## config.mk

```make
export PLATFORM = asap7
export DESIGN_NAME = alarm_clock_ctrl
export DESIGN_NICKNAME = d
export VERILOG_FILES = /design/src/rtl/alarm_ctrl_pkg.sv /design/src/rtl/alarm_clock_ctrl_sec_timer.sv /design/src/rtl/alarm_clock_ctrl.sv
export SDC_FILE = /design/constraint.sdc
export NUM_CORES = 1
export LEC_CHECK = 0
export BUFFER_PORTS_ARGS = -buffer_cell BUFx2_ASAP7_75t_R
export CORE_MARGIN = 2
export CORE_UTILIZATION = 40
export CORNER = BC
export CTS_BUF_LIST = BUFx4_ASAP7_75t_R
export DETAILED_ROUTE_END_ITERATION = 7
export PLACE_DENSITY = 0.61
export SYNTH_ARGS = -nofsm -noshare
export SYNTH_HDL_FRONTEND = slang
export SYNTH_SLANG_ARGS = --single-unit
```

## constraint.sdc

```tcl
# times in ps, capacitances in fF
create_clock -name clk -period 246 [get_ports clk]
set_input_delay 49.2 -clock clk [delete_from_list [all_inputs] [get_ports clk]]
set_output_delay 49.2 -clock clk [all_outputs]
set_load 2 [all_outputs]
```

## src/rtl/alarm_ctrl_pkg.sv

```systemverilog
// Shared constants for the alarm clock controller: state encoding, field limits
// and the wrap-around increment used by every editable field.
package alarm_ctrl_pkg;

  localparam logic [2:0] ST_RUN    = 3'd0;
  localparam logic [2:0] ST_SET_HR = 3'd1;
  localparam logic [2:0] ST_SET_MIN = 3'd2;
  localparam logic [2:0] ST_AL_HR  = 3'd3;
  localparam logic [2:0] ST_AL_MIN = 3'd4;
  localparam logic [2:0] ST_RING   = 3'd5;
  localparam logic [2:0] ST_SNOOZE = 3'd6;

  localparam logic [7:0] MAX_HR  = 8'd23;
  localparam logic [7:0] MAX_MIN = 8'd59;

  // Out-of-range values also fold back to zero so a bad copy never sticks.
  function automatic logic [7:0] wrap_inc(input logic [7:0] value, input logic [7:0] max);
    return (value >= max) ? 8'd0 : value + 8'd1;
  endfunction

endpackage

```

## src/rtl/alarm_clock_ctrl_sec_timer.sv

```systemverilog
// Seconds timer shared by the ring timeout (counting up) and the snooze
// countdown (counting down); terminal flags the tick that should end the phase.
module ctrl_sec_timer
  import alarm_ctrl_pkg::*;
#(
  parameter int TMR_W    = 12,
  parameter int UP_LIMIT = 60
) (
  input  logic             clk,
  input  logic             reset,
  input  logic             tick,
  input  logic             clear,
  input  logic             load,
  input  logic [TMR_W-1:0] load_val,
  input  logic             down,
  output logic [TMR_W-1:0] value,
  output logic             zero,
  output logic             terminal
);

  localparam logic [TMR_W-1:0] UP_LAST = TMR_W'(UP_LIMIT - 1);

  always_ff @(posedge clk or posedge reset) begin
    if (reset) begin
      value <= '0;
    end else if (clear) begin
      value <= '0;
    end else if (load) begin
      value <= load_val;
    end else if (tick) begin
      value <= down ? value - 1'b1 : value + 1'b1;
    end
  end

  assign zero = (value == '0);
  // Up: the next tick reaches UP_LIMIT. Down: the next tick reaches zero.
  assign terminal = down ? (value == TMR_W'(1)) : (value >= UP_LAST);

endmodule

```

## src/rtl/alarm_clock_ctrl.sv

```systemverilog
// Mode/scheduling controller for the alarm clock: gates the time counter,
// runs time-set and alarm-set editing, and drives ring, ring timeout and snooze.
module alarm_clock_ctrl
  import alarm_ctrl_pkg::*;
#(
  parameter int SNOOZE_MIN = 5,
  parameter int RING_SEC   = 60,
  parameter int TMR_W      = 12
) (
  input  logic       clk,
  input  logic       reset,
  input  logic       sec_tick,
  input  logic       btn_mode,
  input  logic       btn_alarm,
  input  logic       btn_inc,
  input  logic       btn_stop,
  input  logic       btn_snooze,
  input  logic [7:0] cur_hr,
  input  logic [7:0] cur_min,
  input  logic [7:0] cur_sec,
  output logic       cnt_enable,
  output logic       load,
  output logic [7:0] load_hr,
  output logic [7:0] load_min,
  output logic [7:0] alarm_hr,
  output logic [7:0] alarm_min,
  output logic       alarm_armed,
  output logic       ring,
  output logic [2:0] state_o
);

  localparam logic [TMR_W-1:0] SNOOZE_TICKS = TMR_W'(SNOOZE_MIN * 60);

  logic [2:0]       state, state_n;
  logic [7:0]       load_hr_n, load_min_n, alarm_hr_n, alarm_min_n;
  logic             armed_n, load_n;
  logic             match, match_q;
  logic             p_stop, p_snooze, p_mode, p_alarm, p_inc;
  logic             tmr_clear, tmr_load, tmr_tick, tmr_down;
  logic [TMR_W-1:0] tmr_value;
  logic             tmr_zero, tmr_terminal;
  logic             unused;

  // Single winner per cycle: stop > snooze > mode > alarm > inc.
  assign p_stop   = btn_stop;
  assign p_snooze = btn_snooze & ~btn_stop;
  assign p_mode   = btn_mode & ~btn_stop & ~btn_snooze;
  assign p_alarm  = btn_alarm & ~btn_stop & ~btn_snooze & ~btn_mode;
  assign p_inc    = btn_inc & ~btn_stop & ~btn_snooze & ~btn_mode & ~btn_alarm;

  assign match    = alarm_armed && (cur_hr == alarm_hr) && (cur_min == alarm_min);
  assign tmr_down = (state == ST_SNOOZE);

  ctrl_sec_timer #(
    .TMR_W    (TMR_W),
    .UP_LIMIT (RING_SEC)
  ) u_sec_timer (
    .clk      (clk),
    .reset    (reset),
    .tick     (tmr_tick),
    .clear    (tmr_clear),
    .load     (tmr_load),
    .load_val (SNOOZE_TICKS),
    .down     (tmr_down),
    .value    (tmr_value),
    .zero     (tmr_zero),
    .terminal (tmr_terminal)
  );

  // Seconds come straight from the counter; only hour/minute matter here.
  assign unused = ^{cur_sec, tmr_value, tmr_zero};

  always_comb begin
    state_n     = state;
    load_hr_n   = load_hr;
    load_min_n  = load_min;
    alarm_hr_n  = alarm_hr;
    alarm_min_n = alarm_min;
    armed_n     = alarm_armed;
    load_n      = 1'b0;
    tmr_clear   = 1'b0;
    tmr_load    = 1'b0;
    tmr_tick    = 1'b0;
    case (state)
      ST_RUN: begin
        tmr_clear = 1'b1;
        if (match && !match_q) begin
          state_n = ST_RING;
        end else if (p_stop) begin
          armed_n = ~alarm_armed;
        end else if (p_mode) begin
          load_hr_n  = cur_hr;
          load_min_n = cur_min;
          state_n    = ST_SET_HR;
        end else if (p_alarm) begin
          state_n = ST_AL_HR;
        end
      end
      ST_SET_HR: begin
        tmr_clear = 1'b1;
        if (p_stop)      state_n = ST_RUN;
        else if (p_mode) state_n = ST_SET_MIN;
        else if (p_inc)  load_hr_n = wrap_inc(load_hr, MAX_HR);
      end
      ST_SET_MIN: begin
        tmr_clear = 1'b1;
        if (p_stop) begin
          state_n = ST_RUN;
        end else if (p_mode) begin
          load_n  = 1'b1;
          state_n = ST_RUN;
        end else if (p_inc) begin
          load_min_n = wrap_inc(load_min, MAX_MIN);
        end
      end
      ST_AL_HR: begin
        tmr_clear = 1'b1;
        if (p_stop)       state_n = ST_RUN;
        else if (p_alarm) state_n = ST_AL_MIN;
        else if (p_inc)   alarm_hr_n = wrap_inc(alarm_hr, MAX_HR);
      end
      ST_AL_MIN: begin
        tmr_clear = 1'b1;
        if (p_stop) begin
          state_n = ST_RUN;
        end else if (p_alarm) begin
          armed_n = 1'b1;
          state_n = ST_RUN;
        end else if (p_inc) begin
          alarm_min_n = wrap_inc(alarm_min, MAX_MIN);
        end
      end
      ST_RING: begin
        if (p_stop) begin
          tmr_clear = 1'b1;
          state_n   = ST_RUN;
        end else if (p_snooze) begin
          tmr_load = 1'b1;
          state_n  = ST_SNOOZE;
        end else if (sec_tick) begin
          if (tmr_terminal) begin
            tmr_clear = 1'b1;
            state_n   = ST_RUN;
          end else begin
            tmr_tick = 1'b1;
          end
        end
      end
      ST_SNOOZE: begin
        if (p_stop) begin
          tmr_clear = 1'b1;
          state_n   = ST_RUN;
        end else if (sec_tick) begin
          if (tmr_terminal) begin
            tmr_clear = 1'b1;
            state_n   = ST_RING;
          end else begin
            tmr_tick = 1'b1;
          end
        end
      end
      default: begin
        tmr_clear = 1'b1;
        state_n   = ST_RUN;
      end
    endcase
  end

  // match_q starts high so nothing fires on the first cycle out of reset.
  always_ff @(posedge clk or posedge reset) begin
    if (reset) begin
      state       <= ST_RUN;
      cnt_enable  <= 1'b1;
      load        <= 1'b0;
      load_hr     <= 8'd0;
      load_min    <= 8'd0;
      alarm_hr    <= 8'd0;
      alarm_min   <= 8'd0;
      alarm_armed <= 1'b0;
      ring        <= 1'b0;
      match_q     <= 1'b1;
    end else begin
      state       <= state_n;
      cnt_enable  <= (state_n != ST_SET_HR) && (state_n != ST_SET_MIN);
      load        <= load_n;
      load_hr     <= load_hr_n;
      load_min    <= load_min_n;
      alarm_hr    <= alarm_hr_n;
      alarm_min   <= alarm_min_n;
      alarm_armed <= armed_n;
      ring        <= (state_n == ST_RING);
      match_q     <= match;
    end
  end

  assign state_o = state;

endmodule

```

## asap7_excerpts/config.mk

```make
# Excerpt of asap7/config.mk
# A value set with ?= is a default, which the design's own settings replace.
export DONT_USE_CELLS          = *x1p*_ASAP7* *xp*_ASAP7*
export DONT_USE_CELLS          += SDF* ICG*
export IO_PLACER_H             ?= M4
export IO_PLACER_V             ?= M5
export MIN_ROUTING_LAYER       ?= M2
export MIN_CLK_ROUTING_LAYER   ?= M4
export MAX_ROUTING_LAYER       ?= M7
```

## asap7_excerpts/tech.lef

```lef
# Excerpt of asap7/lef/asap7_tech_1x_201209.lef
LAYER M2
  TYPE ROUTING ;
  DIRECTION HORIZONTAL ;
  WIDTH 0.018 ;
  PITCH 0.045 0.036 ;
END M2
LAYER M3
  TYPE ROUTING ;
  DIRECTION VERTICAL ;
  PITCH 0.036 ;
  WIDTH 0.018 ;
END M3
LAYER M4
  TYPE ROUTING ;
  DIRECTION HORIZONTAL ;
  PITCH 0.048 ;
  WIDTH 0.024 ;
END M4
LAYER M5
  TYPE ROUTING ;
  DIRECTION VERTICAL ;
  PITCH 0.048 ;
  WIDTH 0.024 ;
END M5
LAYER M6
  TYPE ROUTING ;
  DIRECTION HORIZONTAL ;
  PITCH 0.064 ;
  WIDTH 0.032 ;
END M6
LAYER M7
  TYPE ROUTING ;
  DIRECTION VERTICAL ;
  PITCH 0.064 ;
  WIDTH 0.032 ;
  TYPE ROUTING ;
  DIRECTION VERTICAL ;
END M7
# Excerpt of asap7/lef/asap7sc7p5t_28_R_1x_220121a.lef
SITE asap7sc7p5t
  CLASS CORE ;
  SIZE 0.054 BY 0.270 ;
END asap7sc7p5t
```

## asap7_excerpts/setRC.tcl

```tcl
# Excerpt of asap7/setRC.tcl
# kohm/um and fF/um, for estimates until the routed wires are extracted.
set_layer_rc -layer M2 -resistance 4.62311E-02 -capacitance 1.84542E-01
set_layer_rc -layer M3 -resistance 3.63251E-02 -capacitance 1.53955E-01
set_layer_rc -layer M4 -resistance 2.03083E-02 -capacitance 1.89434E-01
set_layer_rc -layer M5 -resistance 1.93005E-02 -capacitance 1.71593E-01
set_layer_rc -layer M6 -resistance 1.18619E-02 -capacitance 1.76146E-01
set_layer_rc -layer M7 -resistance 1.25311E-02 -capacitance 1.47030E-01
set_wire_rc -signal -resistance 3.23151E-02 -capacitance 1.73323E-01
set_wire_rc -clock -resistance 5.13971E-02 -capacitance 1.44549E-01
```

## asap7_excerpts/cells.lib

```liberty
/* An excerpt, not the whole library; the values are those that the flow read. Cells: for some kinds
   of gate, the type with the most instances after synthesis of the first run. Some cells of the
   worst setup path after synthesis of the first run are included. Delay tables are given for some
   arcs of that path, cut to the rows and columns near its slews and loads. The other tables are
   samples, cut to their first index points. All files have the units and conditions of the first.
   Everything else is left out. */
/* asap7/lib/NLDM/asap7sc7p5t_AO_RVT_FF_nldm_211120.lib.gz */
library (asap7sc7p5t_AO_RVT_FF_nldm_211120) {
  delay_model : table_lookup;
  capacitive_load_unit (1,ff);
  leakage_power_unit : "1pW";
  time_unit : "1ps";
  voltage_unit : "1V";
  input_threshold_pct_fall : 50;
  input_threshold_pct_rise : 50;
  nom_temperature : 0;
  nom_voltage : 0.77;
  output_threshold_pct_fall : 50;
  output_threshold_pct_rise : 50;
  slew_lower_threshold_pct_fall : 10;
  slew_lower_threshold_pct_rise : 10;
  slew_upper_threshold_pct_fall : 90;
  slew_upper_threshold_pct_rise : 90;
  operating_conditions (PVT_0P77V_0C) {
    process : 1;
    temperature : 0;
    voltage : 0.77;
  }
  power_lut_template (power_template_7x7_x1) {
    variable_1 : input_transition_time;
    variable_2 : total_output_net_capacitance;
  }
  cell (AO21x1_ASAP7_75t_R) {
    area : 0.08748;
    leakage_power () {
      value : 82.0151;
    }
    pin (Y) {
      direction : output;
      function : "(A1 * A2) + (B)";
      internal_power () {
        related_pin : "B";
        when : "(!A1 * !A2)";
        rise_power (power_template_7x7_x1) {
          index_1 ("5, 10");
          index_2 ("0.72, 1.44, 2.88");
          values ( \
            "0.124563, 0.130423, 0.135505", \
            "0.118582, 0.123404, 0.128664" \
          );
        }
      }
    }
    pin (A1) {
      direction : input;
      capacitance : 0.620008;
    }
    pin (A2) {
      direction : input;
      capacitance : 0.634173;
    }
    pin (B) {
      direction : input;
      capacitance : 0.634463;
    }
  }
}
/* asap7/lib/NLDM/asap7sc7p5t_INVBUF_RVT_FF_nldm_220122.lib.gz */
library (asap7sc7p5t_INVBUF_RVT_FF_nldm_211120) {
  lu_table_template (delay_template_7x7_x1) {
    variable_1 : input_net_transition;
    variable_2 : total_output_net_capacitance;
  }
  cell (BUFx3_ASAP7_75t_R) {
    area : 0.08748;
    pin (Y) {
      direction : output;
      function : "A";
      timing () {
        related_pin : "A";
        timing_sense : positive_unate;
        timing_type : combinational;
        cell_rise (delay_template_7x7_x1) {
          index_1 ("5, 10, 20");
          index_2 ("5.76, 11.52, 23.04");
          values ( \
            "16.1685, 21.4832, 31.7658", \
            "17.6644, 22.9715, 33.2555", \
            "20.3944, 25.6585, 35.9459" \
          );
        }
      }
    }
    pin (A) {
      direction : input;
      capacitance : 0.693513;
    }
  }
  cell (INVx1_ASAP7_75t_R) {
    area : 0.04374;
    leakage_power () {
      value : 32.6162;
    }
    pin (Y) {
      direction : output;
      function : "!A";
    }
    pin (A) {
      direction : input;
      capacitance : 0.683716;
    }
  }
  cell (INVx3_ASAP7_75t_R) {
    area : 0.0729;
    pin (Y) {
      direction : output;
      function : "!A";
      timing () {
        related_pin : "A";
        timing_sense : negative_unate;
        timing_type : combinational;
        cell_rise (delay_template_7x7_x1) {
          index_1 ("20, 40");
          index_2 ("1.44, 2.88, 5.76");
          values ( \
            "7.22276, 9.47072, 13.0249", \
            "9.57215, 12.661, 17.4437" \
          );
        }
      }
    }
    pin (A) {
      direction : input;
      capacitance : 1.95945;
    }
  }
}
/* asap7/lib/NLDM/asap7sc7p5t_OA_RVT_FF_nldm_211120.lib.gz */
library (asap7sc7p5t_OA_RVT_FF_nldm_211120) {
  cell (OA21x2_ASAP7_75t_R) {
    area : 0.10206;
    leakage_power () {
      value : 118.393;
    }
    pin (Y) {
      direction : output;
      function : "(A1 * B) + (A2 * B)";
    }
    pin (A1) {
      direction : input;
      capacitance : 0.618357;
    }
    pin (A2) {
      direction : input;
      capacitance : 0.64849;
    }
    pin (B) {
      direction : input;
      capacitance : 0.636321;
    }
  }
}
/* asap7/lib/NLDM/asap7sc7p5t_SIMPLE_RVT_FF_nldm_211120.lib.gz */
library (asap7sc7p5t_SIMPLE_RVT_FF_nldm_250407) {
  lu_table_template (delay_template_7x7) {
    variable_1 : input_net_transition;
    variable_2 : total_output_net_capacitance;
  }
  cell (AND3x1_ASAP7_75t_R) {
    area : 0.08748;
    cell_leakage_power : 64.4823;
    leakage_power () {
      value : 64.4823;
    }
    pin (Y) {
      direction : output;
      function : "(A * B * C)";
    }
    pin (A) {
      direction : input;
      capacitance : 0.653322;
    }
    pin (B) {
      direction : input;
      capacitance : 0.612447;
    }
    pin (C) {
      direction : input;
      capacitance : 0.645417;
    }
  }
  cell (AND4x2_ASAP7_75t_R) {
    area : 0.11664;
    pin (Y) {
      direction : output;
      function : "(A * B * C * D)";
      timing () {
        related_pin : "C";
        timing_sense : positive_unate;
        timing_type : combinational;
        cell_rise (delay_template_7x7) {
          index_1 ("5, 10, 20");
          index_2 ("2.88, 5.76, 11.52");
          values ( \
            "29.2532, 34.5815, 43.5585", \
            "30.035, 35.3594, 44.3391", \
            "31.4812, 36.802, 45.783" \
          );
        }
      }
    }
    pin (A) {
      direction : input;
      capacitance : 0.656848;
    }
    pin (B) {
      direction : input;
      capacitance : 0.613642;
    }
    pin (C) {
      direction : input;
      capacitance : 0.611367;
    }
    pin (D) {
      direction : input;
      capacitance : 0.629098;
    }
  }
  cell (OR3x1_ASAP7_75t_R) {
    area : 0.08748;
    pin (Y) {
      direction : output;
      function : "(A) + (B) + (C)";
      timing () {
        related_pin : "B";
        timing_sense : positive_unate;
        timing_type : combinational;
        cell_rise (delay_template_7x7) {
          index_1 ("5, 10, 20, 40");
          index_2 ("0.72, 1.44");
          values ( \
            "10.465, 12.5457", \
            "11.9354, 14.0183", \
            "14.0867, 16.209", \
            "16.8454, 18.9615" \
          );
        }
      }
    }
    pin (A) {
      direction : input;
      capacitance : 0.653695;
    }
    pin (B) {
      direction : input;
      capacitance : 0.613187;
    }
    pin (C) {
      direction : input;
      capacitance : 0.646268;
    }
  }
}
/* asap7/lib/NLDM/asap7sc7p5t_SEQ_RVT_FF_nldm_220123.lib */
library (asap7sc7p5t_SEQ_RVT_FF_nldm_220123) {
  power_lut_template (passive_power_template_7x1) {
    variable_1 : input_transition_time;
  }
  cell (DFFASRHQNx1_ASAP7_75t_R) {
    area : 0.37908;
    leakage_power () {
      value : 190.671;
    }
    pin (QN) {
      direction : output;
      function : "IQN";
    }
    pin (CLK) {
      direction : input;
      capacitance : 0.503152;
      internal_power () {
        when : "(!D * !RESETN * !SETN * !QN)";
        rise_power (passive_power_template_7x1) {
          index_1 ("5, 10");
          values ( \
            "0.3345, 0.32966" \
          );
        }
      }
    }
    pin (D) {
      direction : input;
      capacitance : 0.623429;
    }
    pin (RESETN) {
      direction : input;
      capacitance : 0.802909;
    }
    pin (SETN) {
      direction : input;
      capacitance : 1.16446;
    }
    ff (IQN,IQNN) {
      clear : "!SETN";
      clocked_on : "CLK";
      next_state : "!D";
      preset : "!RESETN";
    }
  }
}
```

### Cells and area after synthesis of the first run, for the excerpt's cell types

Instances and area
* INVx1: count 54, area of all instances 2.362 sq um
* DFFASRHQNx1: count 47, area of all instances 17.817 sq um
* AO21x1: count 34, area of all instances 2.974 sq um
* AND3x1: count 27, area of all instances 2.362 sq um
* OA21x2: count 17, area of all instances 1.735 sq um
* OR3x1: count 17, area of all instances 1.487 sq um
* BUFx3: count 6, area of all instances 0.525 sq um
* AND4x2: count 3, area of all instances 0.350 sq um
* INVx3: count 2, area of all instances 0.146 sq um
* other types (34): count 176, area of all instances 20.237 sq um
* all cells: count 383, area of all instances 49.995 sq um

### Cell delays on the worst setup path before layout of the first run

Ideal clock, no wire load.

* path type: register to register
* clock arrival at the launching flip-flop: 0.0 ps

Arc by arc
* DFFASRHQNx1: pins CLK->QN, edges rise->fall, input transition 0.0 ps, load 4.50 fF, arc delay 50.6 ps
* INVx3: pins A->Y, edges fall->rise, input transition 34.5 ps, load 5.18 fF, arc delay 15.3 ps
* AND3x1: pins A->Y, edges rise->rise, input transition 18.7 ps, load 1.25 fF, arc delay 21.5 ps
* BUFx3: pins A->Y, edges rise->rise, input transition 12.5 ps, load 7.26 fF, arc delay 19.7 ps
* OR3x1: pins B->Y, edges rise->rise, input transition 17.7 ps, load 1.22 fF, arc delay 15.1 ps
* AND4x2: pins C->Y, edges rise->rise, input transition 9.9 ps, load 5.92 fF, arc delay 35.6 ps
* AND4x2: pins B->Y, edges rise->rise, input transition 25.9 ps, load 2.31 fF, arc delay 31.1 ps
* XNOR2x1: pins B->Y, edges rise->rise, input transition 14.9 ps, load 1.09 fF, arc delay 16.8 ps
* AND2x4: pins B->Y, edges rise->rise, input transition 16.2 ps, load 0.62 fF, arc delay 15.2 ps

* data arrival time: 220.9 ps
* required time: 231.4 ps
* slack: 10.5 ps

==> out/qor.csv, run 1 <==
metric,value,unit
die_w,15.18,µm
hold_buffers,0,
internal-power,460.5,µW
cts-root-buf,BUFx4,
slowest_stage,DFFASRHQNx1,
grt_use_total,6.270,%
min_period,243.4,ps
min_from,cur_hr[6],
gp_congestion,0.6068,
p_leak,35.22,nW
synthToLayoutAreaGrowth,22.19,%
final_cell_mix,"BUFx2, INVx1, DFFASRHQNx1, TIEHIx1, AO21x1",
die_area,230.4,µm²
initial_core_util,41.61,%
via_per_inst,6.918,
crit_path_cell_trace,AND5x2 > AND4x2 > AND5x2 > AO21x2 > AND4x2 > XNOR2x1 > AND2x4,
cts_buffers,5,
nFillCells,657,
synth-seq-cells,47,
finalNonFillerCells,594,
die-height,15.18,µm
grt_start_max_net_pins,18,
worst-path-buf-inv,0,
setup_viol,0,
swShare,38.84,%
timing.fmax,4.109,GHz
dr.pass1.iters,4,
critical_path.top_delay_family,simple AND/OR/NAND/NOR gates,
final_nets,545,
final_layout_size_suffix_gt1_share,36.19,%
hold_path_class,primary input to flop,
period_share,98.94,%
tns,0,ps
maxCapViolations,0,
drt-total-wl,1203,µm
ios,71,
pre_cts_ws,2.180,ps
syn_area_per_cell,0.1305,µm²
status,"complete, no violations",
grt_pass1_wl,1877,µm
grt-ovfl-total,0,
r2r_start,u_sec_timer.value[5],
worstPathArrival,275,ps
portBuffers,57,
hold_viol,0,
cts_tree,done,
cp-end-kind,flop,
final_util,50.85,%
clkPwrFrac,21.2,%
antennaDiodeCount,0,
ys_warn_count,1,
htreeDepth,2,
max-vdd-ir-drop,0.008137,V
worst_slack,2.608,ps
drt_iter0_markers,174,
final_common_cell,BUFx2,
relSlewSlack,65.97,%
critical_path_class,flop to flop,
powerDensity,12330,mW/mm²
cts.sinks,47,
core_area,120.1,µm²
clock_path_buffers,2,
routedWlPerCell,2.025,µm
skew,3.279,ps
synth_area,50.00,µm²
crit_start,u_sec_timer.value[5],
critPathRequiredTime,278,ps
finalMaxSlewViolations,0,
clk_pin_slew,21,ps
ys_types,43,
place_inst,585,
grt_pass1_vias,3703,
synth-seq-area-share,35.64,%
drcViolationCount,0,
synth_cells,383,
place_hpwl,969.5,µm
rsz0062_at_grt,false,
start_kind,flop,
crit_path_max_incr_delay,58,ps
p_comb_share,37.5,%
vias,4109,
path_max_fanout,5,
clock_latency,44,ps
power_switching,292.4,µW
worstMarginPinSlew,108.9,ps
drtAntennaViolNets,0,
rows,40,
seqPwrFrac,41.3,%
==> path summary, 6_finish.rpt <==
kind / to / slack [ps] / cells past startpoint
setup / recovery: u_sec_timer.value[11] / 3 / 7
hold / removal: load_hr[6] / 16 / 3
setup reg to reg: u_sec_timer.value[11] / 3 / 7
hold reg to reg: load_hr[6] / 42 / 1
max in group asynchronous: load_min[7] / 157 / 3
min in group asynchronous: alarm_armed / 28 / 2
==> state kept, by name, indices dropped and copies added (netlist names), 3 cells and up <==
name               cells
alarm_hr               5
alarm_min              6
load_hr                8
load_min               8
state_o                3
u_sec_timer.value     12
==> kinds of logic (layout without fill, tap and decap cells) <==
group	after synthesis	after routing	share of synthesized area [%]
DFF	47	47	35.64
buffers and inverters	73	154	7.903
AOI/OAI and AO/OA	102	102	22.37
and+or+nand+nor	142	142	28.43
xor gates and xnor gates	17	17	5.483
other	2	52	0.1750
==> final cells by class <==
type,instances,area [µm²],area share (%)
repair buffers,90,7.159,11.72
multi-input cells,261,28.24,46.23
well taps,80,2.333,3.819
clock inverters,2,0.1458,0.2387
inverters,56,2.508,4.105
tie cells,52,2.274,3.723
clock buffers,6,0.6124,1.002
flip-flops and latches,47,17.82,29.16
==> power groups by stage <==
stage | clock network [mW] | registers [mW] | logic, mW
after floorplan | 0 | 0.311 | 0.200
after global placement | 0 | 0.317 | 0.282
after detailed placement | 0 | 0.317 | 0.284
after CTS | 0.164 | 0.311 | 0.284
after global routing | 0.172 | 0.314 | 0.298
final | 0.160 | 0.311 | 0.282
==> routing by layer <==
layer,track usage (%),wire (µm)
M2,14.82,486
M3,11.63,543
M5,2.055,52
M7,0,0
M6,0,0
M4,2.178,121
==> cells in the mapped netlist (all sizes together) <==
cell       instances  area share [%]
OA211              7             1.6
XNOR2             10             3.2
OA21              17             3.5
BUF               17             2.9
OR2               14             2.4
AND2              20             3.6
AO33               1            0.29
NAND3              4             1.5
NOR2              14             2.4
XOR2               7             2.2
AO21              35             6.2
AOI22              1            0.29
AND3              28             4.9
OAI22              1            0.29
AOI211             1            0.35
NOR3               2            0.64
OR4                7             1.4
AO221              4             1.2
AO32              17             4.0
AND4              16             3.4
DFFASRHQN         47              36
AND5               7             2.7
AOI21             13             3.0
TIELO              1           0.087
OR3               18             3.2
AOI221             2            0.82
OA31               1            0.44
INV               56             5.0
TIEHI              1           0.087
OAI21              2            0.47
NAND2             12             2.1
==> tightest hold or removal path: stages <==
cell	delay, ps
BUFx2	12
AOI21x1	8
AOI21x1	6
==> through the flow <==
stage | hold WS (ps) | total power, mW | cell area (µm²)
after detailed placement | 42.12 | 0.6010 | 60.14
final | 16.06 | 0.7530 | 61.09
after floorplan | 40.04 | 0.5111 | 52.18
after global placement | 41.90 | 0.5986 | 60.14
after global routing | 13.96 | 0.7845 | 61.09
after CTS | 14.75 | 0.7586 | 60.90
==> repair_timing <==
action                     CTS  global route
hold endpoints to repair     0             0
setup endpoints to repair    0             2
gates resized for setup      0             1
setup buffers                0             1
(Power assumes the default switching activity.)
==> inputs of run 2 (changes only) <==
- PLACE_DENSITY: 0.61 -> default
- PLACE_DENSITY_LB_ADDON: default -> 0.1
==> out/qor.csv, run 2 (same netlist as run 1, synthesis figures left out) <==
metric,value,unit,change
worstMarginPinSlew,108.2,ps,-0.6881 ps
max-vdd-ir-drop,0.007590,V,-6.7%
via_per_inst,6.838,,-1.1%
drt_iter0_markers,116,,-33%
status,"complete, no violations",,
p_total,747.1,µW,-0.79%
cts_buffers,5,,unchanged
top_register,u_sec_timer.value,,
grt-ovfl-total,0,,unchanged
grt_pass1_vias,3566,,-3.7%
cts.sinks,47,,unchanged
powerDensity,12250,mW/mm²,-0.64%
start_kind,flop,,
period_share,98.47,%,-0.46 points
clock_latency,45,ps,about the same
final_nets,545,,unchanged
drtAntennaViolNets,0,,unchanged
cp-end-kind,flop,,
tns,0,ps,unchanged
drt-total-wl,1205,µm,+0.17%
dr.pass1.iters,4,,unchanged
die_area,230.4,µm²,unchanged
final_layout_size_suffix_gt1_share,36.38,%,+0.19 points
rows,40,,unchanged
ios,71,,unchanged
routedWlPerCell,2.029,µm,+0.17%
drcViolationCount,0,,unchanged
clk_pin_slew,22,ps,about the same
die_w,15.18,µm,unchanged
skew,3.520,ps,+0.2415 ps
synthToLayoutAreaGrowth,22.02,%,
portBuffers,57,,unchanged
finalMaxSlewViolations,0,,unchanged
rsz0062_at_grt,false,,
worstPathArrival,274,ps,about the same
clock_path_buffers,2,,unchanged
path_max_fanout,10,,+5
final_cell_mix,"BUFx2, INVx1, DFFASRHQNx1, TIEHIx1, AO21x1",,
final_common_cell,BUFx2,,
gp_congestion,0.5879,,-3.1%
critical_path_class,flop to flop,,
place_hpwl,968,µm,-0.15%
antennaDiodeCount,0,,unchanged
largestRegisters,"u_sec_timer.value (12), load_hr (8), load_min (8)",,
pre_cts_ws,5.153,ps,+2.973 ps
hold_viol,0,,unchanged
setup_viol,0,,unchanged
vias,4062,,-1.1%
maxCapViolations,0,,unchanged
cts_tree,done,,
grt_pass1_wl,1869,µm,-0.43%
final_util,50.78,%,-0.073 points
critPathRequiredTime,278,ps,about the same
p_leak,35.20,nW,about the same
hold_buffers,0,,unchanged
initial_core_util,41.61,%,unchanged
largest_reg_flops,12,,unchanged
crit_path_max_incr_delay,59,ps,about the same
relSlewSlack,66.18,%,+0.22 points
htreeDepth,2,,unchanged
grt_use_total,6.313,%,+0.043 points
cts-root-buf,BUFx4,,
die-height,15.18,µm,unchanged
crit_path_cell_trace,AND5x2 > AND4x1 > NAND2x1 > AND3x2 > OA211x2 > XNOR2x2 > AND2x2,,
core_area,120.1,µm²,unchanged
timing.fmax,4.128,GHz,+0.47%
hold_path_class,primary input to flop,,
min_period,242.2,ps,-1.144 ps
slowest_stage,DFFASRHQNx1,,
worst_slack,3.752,ps,+1.144 ps
grt_start_max_net_pins,48,,+30
-- run 2: metal layers --
layer / global-route usage [%] / vias to the layer above / routed length (µm) / share of wire, %
M7: 0 / - / 0 / 0
M5: 1.648 / 0 / 42 / 3.5
M6: 0 / 0 / 0 / 0
M3: 11.34 / 238 / 531 / 44
M2: 15.37 / 2227 / 514 / 43
M1: - / 1559 / - / -
M4: 2.572 / 38 / 117 / 9.7
-- run 2: stage by stage --
stage          cell area, µm²  cells  hold WS [ps]
4_1_cts                 60.99    594         14.42
6_report                61.00    594         15.25
2_1_floorplan           52.18    433         40.04
3_3_place_gp            60.29    586         41.50
3_5_place_dp            60.29    586         41.82
5_1_grt                 61.00    594         13.90
-- run 2: power breakdown --
group / total (mW) / leakage [nW] / switching [mW] / internal [mW]
registers: 0.310 / 5.11 / 0.0458 / 0.264
logic: 0.284 / 29.6 / 0.150 / 0.134
clock network: 0.153 / 0.495 / 0.0993 / 0.0539
-- run 2: final cells by class --
class	instances	area (µm²)
Sequential cell	47	17.82
Inverter	56	2.508
Tie cell	52	2.274
Fill cell	716	59.14
Clock buffer	5	0.5103
Multi-Input combinational cell	261	28.15
Clock inverter	3	0.1895
Tap cell	80	2.333
Timing Repair Buffer	90	7.217
-- run 2: worst paths after layout --
| kind | startpoint | endpoint | slack, ps | cells past startpoint |
|---|---|---|---|---|
| max | u_sec_timer.value[5] | u_sec_timer.value[7] | 4 | 7 |
| min | cur_hr[5] | load_hr[5] | 15 | 3 |
| max reg2reg | u_sec_timer.value[5] | u_sec_timer.value[7] | 4 | 7 |
| min reg2reg | load_hr[5] | load_hr[5] | 42 | 1 |
| max in group asynchronous | reset | cnt_enable | 162 | 3 |
| min in group asynchronous | reset | alarm_min[3] | 18 | 3 |
-- run 2: critical path, delay by kind of cell, from the launching register on --
kind,cells,cell delay [ps]
AND/OR/NAND/NOR,5,113
XOR/XNOR,1,21
AO/OA/AOI/OAI,1,34
flip-flops,1,59
-- run 2: what timing repair did --
item | 4_1_cts | 5_1_grt
setup endpoints to repair | 0 | 2
resized for setup | 0 | 1
setup buffers | 0 | 0
==> inputs of run 3 (changes only) <==
- SYNTH_HIERARCHICAL: default -> 1
- SYNTH_MINIMUM_KEEP_SIZE: default -> 0
==> out/qor.csv, run 3 <==
metric,value,unit,change
synthToLayoutAreaGrowth,25.00,%,
htreeDepth,2,,unchanged
timing.fmax,3.830,GHz,-7.2%
initial_core_util,41.63,%,about the same
largestRegisters,"u_sec_timer/value (12), load_hr (8), load_min (8)",,
rr_worst_depth,11,,+4
grt_pass1_vias,3932,,+10%
die_w,15.43,µm,+1.6%
finalMaxSlewViolations,0,,unchanged
status,"complete, but fails checks",,
core_area,125.5,µm²,+4.5%
skew,3.371,ps,-0.1490 ps
p_leak,40.66,nW,+16%
place_inst,647,,+10%
hold_path_class,primary input to asynchronous set/reset pin,,
final_layout_size_suffix_gt1_share,37.52,%,+1.1 points
drt_iter0_markers,109,,-6.0%
powerDensity,12170,mW/mm²,-0.62%
p_total,795.0,µW,+6.4%
relSlewSlack,74.71,%,+8.5 points
grt_pass1_wl,2019,µm,+8.0%
finalNonFillerCells,655,,+10%
routed-wl-m3,596,µm,+12%
dr.pass1.iters,4,,unchanged
top_register,u_sec_timer/value,,
m2Wirelength,514,µm,unchanged
worstPathArrival,295,ps,+21 ps
clock_path_buffers,2,,unchanged
grt-ovfl-total,0,,unchanged
cts-root-buf,BUFx4,,
syn_area_per_cell,0.1259,µm²,-3.5%
crit_path_cell_trace,AND3x1 > AND4x2 > OAI21x1 > AO21x2 > INVx1 > AND4x2 > NOR2x2 > NOR2x2 > OA21x2 > AND3x1 > OR3x2,,
critPathRequiredTime,280,ps,+2 ps
critical_path_class,flop to flop,,
portBuffers,57,,unchanged
vias,4365,,+7.5%
max-vdd-ir-drop,0.004466,V,-41%
min_period,261.1,ps,+18.84 ps
synth_area,52.26,µm²,+4.5%
placed_area,64.46,µm²,+6.9%
maxCapViolations,0,,unchanged
start_kind,flop,,
wl_m4,106,µm,-9.4%
cp-end-kind,flop,,
worst_slack,-15.09,ps,-18.84 ps
whs,19.83,ps,+4.577 ps
final_nets,605,,+11%
drtAntennaViolNets,0,,unchanged
ios,71,,unchanged
period_share,106.1,%,+7.7 points
die-height,15.43,µm,+1.6%
violations,setup timing,,
cts_tree,done,,
path_max_fanout,7,,-3
rows,41,,+2.5%
cts_buffers,5,,unchanged
worstMarginPinSlew,80.93,ps,-27.29 ps
hold_buffers,0,,unchanged
synth_cells,415,,+8.4%
place_hpwl,1018,µm,+5.2%
setup_viol,14,,+14
die_area,238.1,µm²,+3.3%
cts.sinks,47,,unchanged
reg2reg_slack,-15,ps,-19 ps
r2r_start,u_sec_timer/value[8],,
final_cell_mix,"INVx1, BUFx2, BUFx3, TIEHIx1, DFFASRHQNx1",,
clk_pin_slew,21,ps,about the same
crit_path_max_incr_delay,45,ps,-14 ps
slowest_stage,DFFASRHQNx1,,
largest_reg_flops,12,,unchanged
drcViolationCount,0,,unchanged
hold_viol,0,,unchanged
clock_latency,46,ps,about the same
routedWlPerCell,1.936,µm,-4.6%
antennaDiodeCount,0,,unchanged
fin_area,65.32,µm²,+7.1%
grt_use_total,6.449,%,+0.14 points
grt_start_max_net_pins,26,,-46%
drt-total-wl,1268,µm,+5.2%
via_per_inst,6.664,,-2.5%
regToRegEndpoint,u_sec_timer/value[9],,
gp_congestion,0.5599,,-4.8%
rsz0062_at_grt,true,,
final_common_cell,INVx1,,
ys_warn_count,33,,+32
-- run 3: metal layers --
layer	track usage (%)	up-vias	share of wire (%)
M7	0	-	0
M6	0	0	0
M5	1.914	3	4.0
M4	2.211	46	8.4
M3	12.49	233	47
M2	14.82	2386	41
M1	-	1697	-
-- run 3: final cells by class --
cell class	instances	area, µm²
Inverter	64	2.901
Sequential cell	47	17.82
Clock buffer	5	0.5103
Fill cell	720	60.22
Timing Repair Buffer	112	9.083
Tap cell	82	2.391
Tie cell	67	2.931
Multi-Input combinational cell	276	29.52
Clock inverter	2	0.1604
-- run 3: worst max-delay path by stage --
stage	start	endpoint	slack (ps)	cells after the start
6_report	u_sec_timer/value[8]	u_sec_timer/value[9]	-15	11
5_1_grt	u_sec_timer/value[8]	u_sec_timer/value[9]	-23	11
4_1_cts	u_sec_timer/value[9]	u_sec_timer/value[9]	-18	11
3_5_place_dp	u_sec_timer/value[8]	u_sec_timer/value[4]	-17	11
3_3_place_gp	state_o[0]	u_sec_timer/value[4]	-16	12
2_1_floorplan	state_o[0]	u_sec_timer/value[9]	-32	14
-- run 3: power by group --
| part | switching, mW | internal (mW) |
|---|---|---|
| combinational | 0.164 | 0.152 |
| sequential | 0.0430 | 0.279 |
| clock | 0.103 | 0.0540 |
| total | 0.310 | 0.485 |
-- run 3: worst max-delay path, delay by kind of cell (launching register included) --
family	cells	cell delay, ps
simple gates	7	147
flops	1	45
buf+inv	1	7
compound gates	3	49
-- run 3: repair_timing --
| item | 4_1_cts | 5_1_grt |
|---|---|---|
| endpoints found under the hold margin | 0 | 0 |
| pin swaps | 14 | 8 |
| gates cloned | 0 | 0 |
| gates resized for setup | 2 | 3 |
| setup buffers | 0 | 1 |
| endpoints found under the setup margin | 15 | 16 |
-- run 3: stage by stage --
step / utilization, % / worst slack [ps] / setup TNS, ps
4_1_cts: 51.92 / -18.17 / -167.1
3_3_place_gp: 51.35 / -16.03 / -116.8
5_1_grt: 52.03 / -22.62 / -215.4
3_5_place_dp: 51.35 / -17.35 / -131.9
6_report: 52.03 / -15.09 / -126.5
2_1_floorplan: - / -32.31 / -292.4
